Note: the PDK is modified. The flow below ran on IHP SG13G2 with a modified .lib file, in which the cells' delays, pin capacitances and power were randomly rescaled. The results are therefore not those of the original IHP SG13G2. The other PDK files (.lef, .gds, wire RC) are unchanged.

### config.mk
export PLATFORM = ihp-sg13g2
export DESIGN_NAME = dcache_controller
export DESIGN_NICKNAME = d
export VERILOG_FILES = /design/src/rtl/dcache_controller.sv
export SDC_FILE = /design/constraint.sdc
export NUM_CORES = 2
export LEC_CHECK = 0
export BUFFER_PORTS_ARGS = -buffer_cell sg13g2_buf_2
export CORE_ASPECT_RATIO = 1.1
export CORE_MARGIN = 22
export CORE_UTILIZATION = 35
export DETAILED_ROUTE_END_ITERATION = 8
export LIB_FILES = /design/modified/sg13g2_stdcell_typ_1p20V_25C.lib
export PLACE_DENSITY_LB_ADDON = 0.08
export SYNTH_ARGS = -nofsm -noshare
export SYNTH_HDL_FRONTEND = slang
export SYNTH_MEMORY_MAX_BITS = 65536
export SYNTH_SLANG_ARGS = --single-unit
### constraint.sdc
create_clock -name clk_i -period 5.2 [get_ports clk_i]
set_input_delay 1.3 -clock clk_i [delete_from_list [all_inputs] [get_ports clk_i]]
set_output_delay 1.3 -clock clk_i [all_outputs]
set_load 0.01 [all_outputs]
### src/rtl/dcache_controller.sv
// Direct-mapped, write-back, write-allocate L1 data cache controller.
// Serves word loads/stores from EX/MEM and refills 256-bit lines over a req/ack memory port.
module dcache_controller #(
    parameter int LINES  = 16,
    parameter int LINE_W = 256
) (
    input  logic              clk_i,
    input  logic              rst_i,
    input  logic [31:0]       cpu_addr_i,
    input  logic [31:0]       cpu_data_i,
    input  logic              cpu_memread_i,
    input  logic              cpu_memwrite_i,
    output logic [31:0]       cpu_data_o,
    output logic              cpu_stall_o,
    output logic              mem_req_o,
    output logic              mem_we_o,
    output logic [31:0]       mem_addr_o,
    output logic [LINE_W-1:0] mem_data_o,
    input  logic [LINE_W-1:0] mem_data_i,
    input  logic              mem_ack_i
);

    localparam int IDX_W = $clog2(LINES);
    localparam int TAG_W = 32 - IDX_W - 5;

    typedef enum logic [1:0] {
        IDLE,
        WRITEBACK,
        ALLOCATE
    } state_t;

    state_t            state;
    logic [LINES-1:0]  valid;
    logic [LINES-1:0]  dirty;
    logic [TAG_W-1:0]  tags  [LINES];
    logic [LINE_W-1:0] lines [LINES];

    logic [IDX_W-1:0]  idx;
    logic [TAG_W-1:0]  tag;
    logic [2:0]        word_sel;
    logic [7:0]        bit_base;
    logic              access;
    logic              hit;
    logic              unused_addr_bits;

    assign idx              = cpu_addr_i[5 +: IDX_W];
    assign tag              = cpu_addr_i[31 -: TAG_W];
    assign word_sel         = cpu_addr_i[4:2];
    assign bit_base         = {word_sel, 5'b0};
    assign access           = cpu_memread_i | cpu_memwrite_i;
    assign hit              = valid[idx] && (tags[idx] == tag);
    assign unused_addr_bits = ^cpu_addr_i[1:0];

    // A load with memwrite also high is a store, so it never returns data.
    always_comb begin
        cpu_data_o  = 32'h0;
        cpu_stall_o = 1'b0;
        if (state != IDLE) begin
            cpu_stall_o = 1'b1;
        end else if (access && !hit) begin
            cpu_stall_o = 1'b1;
        end else if (cpu_memread_i && !cpu_memwrite_i && hit) begin
            cpu_data_o = lines[idx][bit_base +: 32];
        end
    end

    // The CPU holds its request stable while stalled, so idx/tag stay valid
    // across the whole miss sequence without being latched here.
    always_ff @(posedge clk_i) begin
        if (rst_i) begin
            state      <= IDLE;
            valid      <= '0;
            dirty      <= '0;
            mem_req_o  <= 1'b0;
            mem_we_o   <= 1'b0;
            mem_addr_o <= 32'h0;
            mem_data_o <= '0;
        end else begin
            case (state)
                IDLE: begin
                    if (access) begin
                        if (hit) begin
                            if (cpu_memwrite_i) begin
                                lines[idx][bit_base +: 32] <= cpu_data_i;
                                dirty[idx]                 <= 1'b1;
                            end
                        end else if (valid[idx] && dirty[idx]) begin
                            state      <= WRITEBACK;
                            mem_req_o  <= 1'b1;
                            mem_we_o   <= 1'b1;
                            mem_addr_o <= {tags[idx], idx, 5'b0};
                            mem_data_o <= lines[idx];
                        end else begin
                            state      <= ALLOCATE;
                            mem_req_o  <= 1'b1;
                            mem_we_o   <= 1'b0;
                            mem_addr_o <= {tag, idx, 5'b0};
                        end
                    end
                end
                WRITEBACK: begin
                    if (mem_ack_i) begin
                        state      <= ALLOCATE;
                        mem_we_o   <= 1'b0;
                        mem_addr_o <= {tag, idx, 5'b0};
                    end
                end
                ALLOCATE: begin
                    if (mem_ack_i) begin
                        state      <= IDLE;
                        mem_req_o  <= 1'b0;
                        lines[idx] <= mem_data_i;
                        tags[idx]  <= tag;
                        valid[idx] <= 1'b1;
                        dirty[idx] <= 1'b0;
                    end
                end
                default: begin
                    state     <= IDLE;
                    mem_req_o <= 1'b0;
                end
            endcase
        end
    end

endmodule

### ihp-sg13g2_excerpts/config.mk
# Excerpt of ihp-sg13g2/config.mk
# The design's config.mk overrides what is set with ?=.
export DONT_USE_CELLS += \
sg13g2_lgcp_1 \
sg13g2_sighold \
sg13g2_slgcp_1 \
sg13g2_dfrbp_2
export CORE_MARGIN ?= 17.5
export PLACE_DENSITY ?= 0.65
export MIN_ROUTING_LAYER    ?= Metal2
export MAX_ROUTING_LAYER    ?= Metal5
### ihp-sg13g2_excerpts/tech.lef
# Excerpt of ihp-sg13g2/lef/sg13g2_tech.lef
LAYER Metal2
  TYPE ROUTING ;
  DIRECTION VERTICAL ;
  PITCH 0.48 ;
  WIDTH 0.20 ;
END Metal2
LAYER Metal3
  TYPE ROUTING ;
  DIRECTION HORIZONTAL ;
  PITCH 0.42 ;
  WIDTH 0.20 ;
END Metal3
LAYER Metal4
  TYPE ROUTING ;
  DIRECTION VERTICAL ;
  PITCH 0.48 ;
  WIDTH 0.20 ;
END Metal4
LAYER Metal5
  TYPE ROUTING ;
  DIRECTION HORIZONTAL ;
  PITCH 0.42 ;
  WIDTH 0.20 ;
END Metal5
# Excerpt of ihp-sg13g2/lef/sg13g2_stdcell.lef
SITE CoreSite
  CLASS CORE ;
  SIZE 0.48 BY 3.78 ;
END CoreSite
### ihp-sg13g2_excerpts/setRC.tcl
# Excerpt of ihp-sg13g2/setRC.tcl
# kohm/um and pF/um, for estimates until the routed wires are extracted.
set_layer_rc -layer Metal2 -resistance 2.53519E-03 -capacitance 1.69121E-04
set_layer_rc -layer Metal3 -resistance 1.54329E-03 -capacitance 1.82832E-04
set_layer_rc -layer Metal4 -resistance 6.31424E-04 -capacitance 1.66454E-04
set_layer_rc -layer Metal5 -resistance 6.84051E-04 -capacitance 8.57431E-05
set_wire_rc -signal -resistance 2.07259E-03 -capacitance 1.73072E-04
set_wire_rc -clock -resistance 2.48603E-03 -capacitance 1.44812E-04
### ihp-sg13g2_excerpts/modified/cells.lib
/* modified .lib: these are not the original PDK's values */
/* An excerpt, not the whole library; the values are the modified ones that the flow read. It holds,
   for a selection of cell families, the type with the most total area after synthesis. It also
   covers part of the worst setup path after synthesis. Some of that path's arcs have their delay
   table, with only the index points near the path's slews and loads. Where several tables fit an
   arc's edges, the slowest sets its delay; tables that set no delay on this path are left out.
   Further tables are examples, with their first few index points only. Everything else is left out.
   */
/* /design/modified/sg13g2_stdcell_typ_1p20V_25C.lib (modified) */
library (sg13g2_stdcell_typ_1p20V_25C) {
  delay_model : table_lookup;
  capacitive_load_unit (1,pf);
  leakage_power_unit : "1pW";
  time_unit : "1ns";
  voltage_unit : "1V";
  nom_voltage : 1.2;
  power_lut_template (POWER_7x7ds1) {
    variable_1 : input_transition_time;
    variable_2 : total_output_net_capacitance;
  }
  lu_table_template (TIMING_DELAY_7x7ds1) {
    variable_1 : input_net_transition;
    variable_2 : total_output_net_capacitance;
  }
  power_lut_template (passive_POWER_7x1ds1) {
    variable_1 : input_transition_time;
  }
  cell (sg13g2_a21oi_1) {
    area : 9.072;
    cell_leakage_power : 133.938;
    pin (Y) {
      direction : "output";
      function : "!((A1*A2)+B1)";
    }
    pin (A1) {
      direction : "input";
      capacitance : 0.00283308;
    }
    pin (A2) {
      direction : "input";
      capacitance : 0.00286652;
    }
    pin (B1) {
      direction : "input";
      capacitance : 0.00270559;
    }
  }
  cell (sg13g2_a22oi_1) {
    area : 10.8486;
    pin (Y) {
      direction : "output";
      function : "!((A1*A2)+(B1*B2))";
      timing () {
        related_pin : "B1";
        timing_sense : negative_unate;
        timing_type : combinational;
        when : "(A1 * !A2)";
        cell_rise (TIMING_DELAY_7x7ds1) {
          index_1 ("0.0186, 0.0966, 0.174");
          index_2 ("0.001, 0.0234");
          values ( \
            "0.0820976, 0.27257", \
            "0.126135, 0.324327", \
            "0.156172, 0.373873" \
          );
        }
      }
    }
    pin (A1) {
      direction : "input";
      capacitance : 0.00291739;
    }
    pin (A2) {
      direction : "input";
      capacitance : 0.00290995;
    }
    pin (B1) {
      direction : "input";
      capacitance : 0.0028556;
    }
    pin (B2) {
      direction : "input";
      capacitance : 0.00283447;
    }
  }
  cell (sg13g2_and2_1) {
    area : 9.072;
    cell_leakage_power : 86.6943;
    pin (X) {
      direction : "output";
      function : "(A*B)";
      timing () {
        related_pin : "A";
        timing_sense : positive_unate;
        timing_type : combinational;
        cell_rise (TIMING_DELAY_7x7ds1) {
          index_1 ("0.0186, 0.0966");
          index_2 ("0.001, 0.0234, 0.039");
          values ( \
            "0.0775681, 0.158046, 0.209178", \
            "0.11523, 0.196847, 0.24789" \
          );
        }
      }
    }
    pin (A) {
      direction : "input";
      capacitance : 0.0021866;
    }
    pin (B) {
      direction : "input";
      capacitance : 0.00218106;
    }
  }
  cell (sg13g2_buf_16) {
    area : 45.36;
    cell_leakage_power : 1399.24;
    pin (X) {
      direction : "output";
      function : "A";
      internal_power () {
        related_pin : "A";
        rise_power (POWER_7x7ds1) {
          index_1 ("0.0186, 0.0966");
          index_2 ("0.001, 0.3744");
          values ( \
            "0.043216, 0.0480923", \
            "0.0425365, 0.045921" \
          );
        }
      }
    }
    pin (A) {
      direction : "input";
      capacitance : 0.0124464;
    }
  }
  cell (sg13g2_buf_2) {
    area : 9.072;
    pin (X) {
      direction : "output";
      function : "A";
      timing () {
        related_pin : "A";
        timing_sense : positive_unate;
        timing_type : combinational;
        cell_rise (TIMING_DELAY_7x7ds1) {
          index_1 ("0.0186, 0.0966");
          index_2 ("0.0468, 0.078, 0.1296");
          values ( \
            "0.200661, 0.270248, 0.38465", \
            "0.26191, 0.33142, 0.445742" \
          );
        }
      }
    }
    pin (A) {
      direction : "input";
      capacitance : 0.00191206;
    }
  }
  cell (sg13g2_dfrbpq_1) {
    area : 48.9888;
    cell_leakage_power : 306.31;
    pin (Q) {
      direction : "output";
      function : "IQ";
      timing () {
        related_pin : "CLK";
        timing_sense : non_unate;
        timing_type : rising_edge;
        cell_rise (TIMING_DELAY_7x7ds1) {
          index_1 ("0.0186, 0.0966, 0.174");
          index_2 ("0.001, 0.0234");
          values ( \
            "0.161001, 0.228203", \
            "0.199699, 0.267493", \
            "0.226139, 0.293807" \
          );
        }
      }
    }
    pin (CLK) {
      direction : "input";
      capacitance : 0.00218805;
      internal_power () {
        rise_power (passive_POWER_7x1ds1) {
          index_1 ("0.0186, 0.0966");
          values ( \
            "0.0100526, 0.00970106" \
          );
        }
      }
    }
    pin (D) {
      direction : "input";
      capacitance : 0.0011215;
    }
    pin (RESET_B) {
      direction : "input";
      capacitance : 0.00401846;
    }
    ff (IQ,IQN) {
      clear : "RESET_B'";
      clocked_on : "CLK";
      next_state : "D";
    }
  }
  cell (sg13g2_inv_1) {
    area : 5.4432;
    cell_leakage_power : 68.0435;
    pin (Y) {
      direction : "output";
      function : "!(A)";
      timing () {
        related_pin : "A";
        timing_sense : negative_unate;
        timing_type : combinational;
        cell_rise (TIMING_DELAY_7x7ds1) {
          index_1 ("0.0186, 0.0966");
          index_2 ("0.001, 0.0234");
          values ( \
            "0.0281736, 0.116309", \
            "0.0545718, 0.174509" \
          );
        }
      }
    }
    pin (A) {
      direction : "input";
      capacitance : 0.00215059;
    }
  }
  cell (sg13g2_mux2_1) {
    area : 18.144;
    cell_leakage_power : 152.73;
    pin (X) {
      direction : "output";
      function : "(!S*A0)+(S*A1)";
      internal_power () {
        related_pin : "S";
        rise_power (POWER_7x7ds1) {
          index_1 ("0.0186, 0.0966");
          index_2 ("0.001, 0.0234");
          values ( \
            "0.00517376, 0.0053907", \
            "0.0051217, 0.00532764" \
          );
        }
      }
    }
    pin (A0) {
      direction : "input";
      capacitance : 0.00211322;
    }
    pin (A1) {
      direction : "input";
      capacitance : 0.0021923;
    }
    pin (S) {
      direction : "input";
      capacitance : 0.00383824;
    }
  }
  cell (sg13g2_mux4_1) {
    area : 38.1024;
    pin (X) {
      direction : "output";
      function : "(A0*(!S0*!S1))+(A1*(S0*!S1))+(A2*(!S0*S1))+(A3*(S0*S1))";
      timing () {
        related_pin : "S0";
        timing_sense : negative_unate;
        timing_type : combinational;
        when : "(A2 * !A3 * S1)";
        cell_fall (TIMING_DELAY_7x7ds1) {
          index_1 ("0.174, 0.3294");
          index_2 ("0.001, 0.0234, 0.039");
          values ( \
            "0.319413, 0.418692, 0.467764", \
            "0.365123, 0.464168, 0.51304" \
          );
        }
      }
    }
    pin (A0) {
      direction : "input";
      capacitance : 0.00211462;
    }
    pin (A1) {
      direction : "input";
      capacitance : 0.0020974;
    }
    pin (A2) {
      direction : "input";
      capacitance : 0.0021136;
    }
    pin (A3) {
      direction : "input";
      capacitance : 0.00216054;
    }
    pin (S0) {
      direction : "input";
      capacitance : 0.00626907;
    }
    pin (S1) {
      direction : "input";
      capacitance : 0.00381372;
    }
  }
  cell (sg13g2_nand3_1) {
    area : 9.072;
    cell_leakage_power : 62.7731;
    pin (Y) {
      direction : "output";
      function : "!(A*B*C)";
    }
    pin (A) {
      direction : "input";
      capacitance : 0.00230382;
    }
    pin (B) {
      direction : "input";
      capacitance : 0.00240759;
    }
    pin (C) {
      direction : "input";
      capacitance : 0.00238334;
    }
  }
  cell (sg13g2_nand4_1) {
    area : 10.8864;
    pin (Y) {
      direction : "output";
      function : "!(A*B*C*D)";
      timing () {
        related_pin : "B";
        timing_sense : negative_unate;
        timing_type : combinational;
        cell_fall (TIMING_DELAY_7x7ds1) {
          index_1 ("0.0186, 0.0966, 0.174");
          index_2 ("0.001, 0.0234");
          values ( \
            "0.0648131, 0.22677", \
            "0.0883651, 0.255915", \
            "0.105138, 0.283551" \
          );
        }
      }
    }
    pin (A) {
      direction : "input";
      capacitance : 0.00229682;
    }
    pin (B) {
      direction : "input";
      capacitance : 0.00240827;
    }
    pin (C) {
      direction : "input";
      capacitance : 0.00242326;
    }
    pin (D) {
      direction : "input";
      capacitance : 0.00239947;
    }
  }
  cell (sg13g2_nor2_1) {
    area : 7.2576;
    cell_leakage_power : 89.5574;
    pin (Y) {
      direction : "output";
      function : "!(A+B)";
    }
    pin (A) {
      direction : "input";
      capacitance : 0.00252376;
    }
    pin (B) {
      direction : "input";
      capacitance : 0.00242282;
    }
  }
  cell (sg13g2_nor2b_1) {
    area : 9.072;
    pin (Y) {
      direction : "output";
      function : "!(A+!B_N)";
      timing () {
        related_pin : "B_N";
        timing_sense : positive_unate;
        timing_type : combinational;
        cell_fall (TIMING_DELAY_7x7ds1) {
          index_1 ("0.0186, 0.0966");
          index_2 ("0.001, 0.0234");
          values ( \
            "0.0665894, 0.127598", \
            "0.104326, 0.166669" \
          );
        }
      }
    }
    pin (A) {
      direction : "input";
      capacitance : 0.00242649;
    }
    pin (B_N) {
      direction : "input";
      capacitance : 0.00188072;
    }
  }
  cell (sg13g2_o21ai_1) {
    area : 9.072;
    cell_leakage_power : 68.3856;
    pin (Y) {
      direction : "output";
      function : "!((A1+A2)*B1)";
      timing () {
        related_pin : "A1";
        timing_sense : negative_unate;
        timing_type : combinational;
        cell_rise (TIMING_DELAY_7x7ds1) {
          index_1 ("0.0186, 0.0966, 0.174");
          index_2 ("0.001, 0.0234, 0.039");
          values ( \
            "0.0741941, 0.248226, 0.367392", \
            "0.105837, 0.284196, 0.403676", \
            "0.126411, 0.314979, 0.434897" \
          );
        }
      }
    }
    pin (A1) {
      direction : "input";
      capacitance : 0.0030344;
    }
    pin (A2) {
      direction : "input";
      capacitance : 0.00300654;
    }
    pin (B1) {
      direction : "input";
      capacitance : 0.00288867;
    }
  }
  cell (sg13g2_or2_1) {
    area : 9.072;
    cell_leakage_power : 63.1923;
    pin (X) {
      direction : "output";
      function : "(A+B)";
      timing () {
        related_pin : "A";
        timing_sense : positive_unate;
        timing_type : combinational;
        cell_rise (TIMING_DELAY_7x7ds1) {
          index_1 ("0.0186, 0.0966");
          index_2 ("0.001, 0.0234, 0.039");
          values ( \
            "0.081168, 0.176171, 0.238715", \
            "0.134684, 0.23044, 0.29306" \
          );
        }
      }
    }
    pin (A) {
      direction : "input";
      capacitance : 0.00202437;
    }
    pin (B) {
      direction : "input";
      capacitance : 0.00188364;
    }
  }
  cell (sg13g2_tiehi) {
    area : 7.2576;
    cell_leakage_power : 62.7114;
    pin (L_HI) {
      direction : "output";
      function : "1";
    }
  }
  cell (sg13g2_xnor2_1) {
    area : 14.5152;
    cell_leakage_power : 128.546;
    pin (Y) {
      direction : "output";
      function : "!(A^B)";
      timing () {
        related_pin : "A";
        timing_sense : non_unate;
        timing_type : combinational;
        cell_rise (TIMING_DELAY_7x7ds1) {
          index_1 ("0.0186, 0.0966");
          index_2 ("0.001, 0.0234");
          values ( \
            "0.0478686, 0.164045", \
            "0.0721053, 0.192353" \
          );
        }
      }
    }
    pin (A) {
      direction : "input";
      capacitance : 0.00432878;
    }
    pin (B) {
      direction : "input";
      capacitance : 0.003918;
    }
  }
}
# results with the modified .lib
# [Cells and area after synthesis, for the excerpt's cell types]
[synth_cells_by_type] lib_cell="dfrbpq_1" n=4783 total_area_um2=234313.4
[synth_cells_by_type] lib_cell="mux2_1" n=4549 total_area_um2=82537.1
[synth_cells_by_type] lib_cell="mux4_1" n=1415 total_area_um2=53914.9
[synth_cells_by_type] lib_cell="buf_16" n=407 total_area_um2=18461.5
[synth_cells_by_type] lib_cell="o21ai_1" n=652 total_area_um2=5914.9
[synth_cells_by_type] lib_cell="buf_2" n=610 total_area_um2=5533.9
[synth_cells_by_type] lib_cell="nand3_1" n=602 total_area_um2=5461.3
[synth_cells_by_type] lib_cell="a21oi_1" n=322 total_area_um2=2921.2
[synth_cells_by_type] lib_cell="inv_1" n=270 total_area_um2=1469.7
[synth_cells_by_type] lib_cell="nor2_1" n=134 total_area_um2=972.5
[synth_cells_by_type] lib_cell="a22oi_1" n=67 total_area_um2=726.9
[synth_cells_by_type] lib_cell="nor2b_1" n=80 total_area_um2=725.8
[synth_cells_by_type] lib_cell="nand4_1" n=31 total_area_um2=337.5
[synth_cells_by_type] lib_cell="xnor2_1" n=21 total_area_um2=304.8
[synth_cells_by_type] lib_cell="or2_1" n=16 total_area_um2=145.2
[synth_cells_by_type] lib_cell="and2_1" n=15 total_area_um2=136.1
[synth_cells_by_type] lib_cell="tiehi" n=1 total_area_um2=7.3
[synth_cells_by_type] lib_cell="other types (19)" n=1296 total_area_um2=15201.0
[synth_cells_by_type] lib_cell="total" n=15271 total_area_um2=429084.9

# [Worst setup path after synthesis, arc by arc]
# No wires, ideal clock.
[synth_path_start] path_kind="input-to-output" input_arrival_ns=1.3000
[synth_arcs] lib_cell="buf_8" arc="A -> X" edge_in_out="rise -> rise" input_slew_ns=0.0000 load_cap_pF=0.0190 arc_delay_ns=0.0857
[synth_arcs] lib_cell="buf_16" arc="A -> X" edge_in_out="rise -> rise" input_slew_ns=0.0352 load_cap_pF=0.0362 arc_delay_ns=0.1129
[synth_arcs] lib_cell="buf_8" arc="A -> X" edge_in_out="rise -> rise" input_slew_ns=0.0377 load_cap_pF=0.0430 arc_delay_ns=0.1298
[synth_arcs] lib_cell="buf_16" arc="A -> X" edge_in_out="rise -> rise" input_slew_ns=0.0564 load_cap_pF=0.0447 arc_delay_ns=0.1319
[synth_arcs] lib_cell="buf_8" arc="A -> X" edge_in_out="rise -> rise" input_slew_ns=0.0425 load_cap_pF=0.0308 arc_delay_ns=0.1259
[synth_arcs] lib_cell="buf_4" arc="A -> X" edge_in_out="rise -> rise" input_slew_ns=0.0474 load_cap_pF=0.0143 arc_delay_ns=0.1545
[synth_arcs] lib_cell="buf_4" arc="A -> X" edge_in_out="rise -> rise" input_slew_ns=0.0523 load_cap_pF=0.0160 arc_delay_ns=0.1610
[synth_arcs] lib_cell="buf_4" arc="A -> X" edge_in_out="rise -> rise" input_slew_ns=0.0552 load_cap_pF=0.0432 arc_delay_ns=0.1990
[synth_arcs] lib_cell="buf_2" arc="A -> X" edge_in_out="rise -> rise" input_slew_ns=0.0957 load_cap_pF=0.0672 arc_delay_ns=0.3067
[synth_arcs] lib_cell="mux4_1" arc="S0 -> X" edge_in_out="rise -> fall" input_slew_ns=0.2315 load_cap_pF=0.0021 arc_delay_ns=0.3413
[synth_arcs] lib_cell="mux4_1" arc="A3 -> X" edge_in_out="fall -> fall" input_slew_ns=0.0482 load_cap_pF=0.0050 arc_delay_ns=0.2434
[synth_arcs] lib_cell="a22oi_1" arc="B1 -> Y" edge_in_out="fall -> rise" input_slew_ns=0.0661 load_cap_pF=0.0025 arc_delay_ns=0.1218
[synth_arcs] lib_cell="nand4_1" arc="B -> Y" edge_in_out="rise -> fall" input_slew_ns=0.1091 load_cap_pF=0.0019 arc_delay_ns=0.0975
[synth_arcs] lib_cell="nor2b_1" arc="B_N -> Y" edge_in_out="fall -> fall" input_slew_ns=0.0665 load_cap_pF=0.0100 arc_delay_ns=0.1146
[synth_path_end] t_arrival_ns=3.6259 required_ns=3.9000 slack_ns=0.2741

# results with the modified .lib
==> flow_metrics.env <==
export IMPL_drc=0
export IMPL_clock_path_buffers=5
export IMPL_tightest_slew_ns=1.51
export IMPL_floorplan_die_area_sq_um=1330000
export IMPL_antenna_found_initial=109
export IMPL_finalSetupViolCount=34
export IMPL_hpwl_um=971000
export IMPL_slowest_stage="mux4_1"
export IMPL_cts_tree="built"
export IMPL_dp_cells=22500
export IMPL_nWellTaps=0
export IMPL_drtAntennaViolNets=0
export IMPL_synth_xor_area_frac=0.000812
export IMPL_power_total_mw=76.5
export IMPL_rsz0062_at_grt="true"
export IMPL_netlist_area_sq_um=429000
export IMPL_crit_type="in2reg"
export IMPL_root_buffer="buf_16"
export IMPL_synthTopCellsByArea="dfrbpq_1 55%, mux2_1 19%, mux4_1 13%, buf_16 4.3%, o21ai_1 1.4%"
export IMPL_hold_viol_final=0
export IMPL_r2r_slack_ns=-0.71
export IMPL_fin_hold_ws_ns=0.288
export IMPL_layout_nets=23700
export IMPL_holdBufCountCts=0
export IMPL_wl_metal4_um=24200
export IMPL_rr_worst_depth=44
export IMPL_ys_warn_count=1
export IMPL_drt_iter0_drc=8237
export IMPL_io_buffers=640
export IMPL_via_per_inst=6.11
export IMPL_place_area_sq_um=464000
export IMPL_start_kind="input pin"
export IMPL_ys_ff_latch=4783
export IMPL_outcome="complete, but fails checks"
export IMPL_drive_above_1_share=0.139
export IMPL_wl_metal2_um=601000
export IMPL_via_count=144000
export IMPL_area_delta_synth_final_pct=18.3
export IMPL_p_leak_nw=50000
export IMPL_yosys_area_top_type="dfrbpq_1"
export IMPL_p_per_area_nw_per_um2=151
export IMPL_place_gp_congestion=0.512
export IMPL_r2r_start="tags[1][5]$_DFFE_PP_"
export IMPL_postSynthAreaPerCell_sq_um=28.1
export IMPL_cts_reportedPaths_clkPinSlew_ns=0.04
export IMPL_final_cell_mix="4783 x dfrbpq_1, 4783 x tiehi, 4549 x mux2_1"
export IMPL_clk_latency_ns=1.00
export IMPL_grt_pass1_vias=155000
export IMPL_instances_no_fill=23600
export IMPL_filler_cell_count=71100
export IMPL_ys_types=36
export IMPL_path_max_fanout=7
export IMPL_grtUsageTotal=0.115
export IMPL_critical_path_arrival_ns=7.57
export IMPL_wl_um=1220000
export IMPL_synthSimpleGateAreaFrac=0.0226
export IMPL_synth_compound_area_frac=0.0249
export IMPL_fp_dieW_um=1100
export IMPL_violations="max-fanout violations, negative setup slack"
export IMPL_clkSinkCount=4783
export IMPL_h_tree_depth=7
export IMPL_core_area_sq_um=1220000
export IMPL_syn_instance_count=15300
export IMPL_hold_end="tags[8][10]$_DFFE_PP_"
export IMPL_setup_ws_ns=-1.49
export IMPL_grt_max_degree=17
export IMPL_overflow=0
export IMPL_endpoint_kind="flop"
export IMPL_synth_comb_area_leader="multiplexers"
export IMPL_cpPeakStageDelay_ns=0.30
export IMPL_hp_start="tags[8][10]$_DFFE_PP_"
export IMPL_die_h_um=1210
export IMPL_row_count=307
export IMPL_start_util=0.350
export IMPL_drv_fanout=26
export IMPL_fmax_mhz=149
export IMPL_crit_top_cell="buf_1"
export IMPL_hold_path_depth=2
export IMPL_ys_seq_area_frac=0.546
export IMPL_worst_hold_path_type="reg2reg"
export IMPL_maxSlewViolCount=0
export IMPL_wl_metal3_um=593000
export IMPL_ir_drop_uv=4450
export IMPL_cp_data_required_time_ns=6.08
export IMPL_highest_layer="Metal5"
export IMPL_finalCritPeriodShare=1.29
export IMPL_post_drt_wl_per_cell_um=51.9
export IMPL_drt_first_pass_iters=6
export IMPL_synthMuxAreaShare=0.318
export IMPL_reg2reg_to="mem_addr_o[14]$_SDFFE_PP0P_"
export IMPL_cts_buffers=795
export IMPL_ioPinCount=648
export IMPL_maxCapViolCount=0
export IMPL_yosysTopAreaCellShare=0.546
export IMPL_relSlewSlack=0.398
export IMPL_fin_crit_ns=6.69
export IMPL_fin_skew_ns=0.0445
export IMPL_grt_pass1_wl_um=1620000
export IMPL_fin_area_sq_um=508000
==> power breakdown <==
part | internal (mW) | switching, mW | total [mW]
clock network | 13.8 | 10.4 | 24.2
registers | 47.4 | 0.550 | 47.9
logic | 1.72 | 2.64 | 4.36
total | 62.8 | 13.6 | 76.5
==> state kept, by name, summed over array words and instances (netlist names) <==
signal	cells
dirty	16
lines	4096
mem_addr_o	27
mem_data_o	256
mem_req_o	1
mem_we_o	1
state	2
tags	368
valid	16
==> cell usage after synthesis <==
master       n
buf_8      219
a21oi_1    322
nor2_1     134
nand3b_1     1
nor2b_1     80
buf_1      592
and4_1       4
mux4_1    1415
buf_4      182
a21oi_2     57
a221oi_1     6
tielo        1
nor4_2       2
tiehi        1
nand4_1     31
o21ai_1    652
inv_2        2
or4_1        3
nand3_1    602
a22oi_1     67
mux2_1    4549
nor4_1       2
inv_1      270
dfrbpq_1  4783
nand2_1     84
and3_1       3
buf_16     407
nand2b_1    34
nand2_2      2
nor3_1      82
or2_1       16
xor2_1       3
a21o_1      17
xnor2_1     21
and2_1      15
buf_2      610
==> area by class of cell <==
| class | instances | area, sq um | share of cell area |
|---|---|---|---|
| Antenna cell | 136 | 740 | 0.00146 |
| Clock buffer | 837 | 38000 | 0.0748 |
| Clock inverter | 1 | 5.44 | 0.0000107 |
| Inverter | 272 | 1480 | 0.00292 |
| Multi-Input combinational cell | 8204 | 157000 | 0.310 |
| Sequential cell | 4783 | 234000 | 0.461 |
| Tie cell | 4788 | 34700 | 0.0684 |
| Timing Repair Buffer | 4576 | 41200 | 0.0811 |
==> layer usage <==
metal	track usage	up-vias
Metal1	-	73100
Metal2	0.256	68700
Metal3	0.205	2253
Metal4	0.00200	115
Metal5	0.00140	-
==> kinds of logic (layout without fill, tap and decap cells) <==
logic type / after synthesis / in the layout
flip-flops: 4783 / 4783
AND/OR/NAND/NOR: 1095 / 1095
buffers and inverters: 2282 / 5686
other: 2 / 4924
multiplexers: 5964 / 5964
AO/OA/AOI/OAI: 1121 / 1121
XOR/XNOR: 24 / 24
==> timing repair <==
item | 4_1_cts | 5_1_grt
gates resized for setup | 368 | 228
setup buffers | 43 | 63
endpoints found under the setup margin | 4402 | 1484
pin swaps | 27 | 25
==> worst max-delay path by stage <==
stage / startpoint / end / slack [ns]
2_1_floorplan: cpu_addr_i[5] / cpu_data_o[31] / 0.27
4_1_cts: cpu_addr_i[5] / cpu_data_o[17] / -1.37
3_5_place_dp: cpu_addr_i[5] / cpu_data_o[17] / -2.79
5_1_grt: cpu_addr_i[5] / cpu_data_o[17] / -1.48
6_report: cpu_addr_i[6] / mem_addr_o[14]$_SDFFE_PP0P_ / -1.49
3_3_place_gp: cpu_addr_i[5] / cpu_data_o[17] / -2.76
==> metrics by stage <==
step | TNS [ns] | setup slack, ns | util
after floorplan | 0 | 0.274 | -
after global placement | -8522.69 | -2.76 | 0.379
after detailed placement | -8876.29 | -2.79 | 0.379
after CTS | -41.37 | -1.37 | 0.412
after global routing | -44.61 | -1.48 | 0.414
final | -35.38 | -1.49 | 0.415
==> worst max-delay path, delay by kind of cell <==
family	cells	cell delay, ns
buf+inv	41	5.22
mux	3	0.62
compound gates	2	0.23
simple gates	2	0.17
Note: power is estimated with default switching activity, not from simulation.
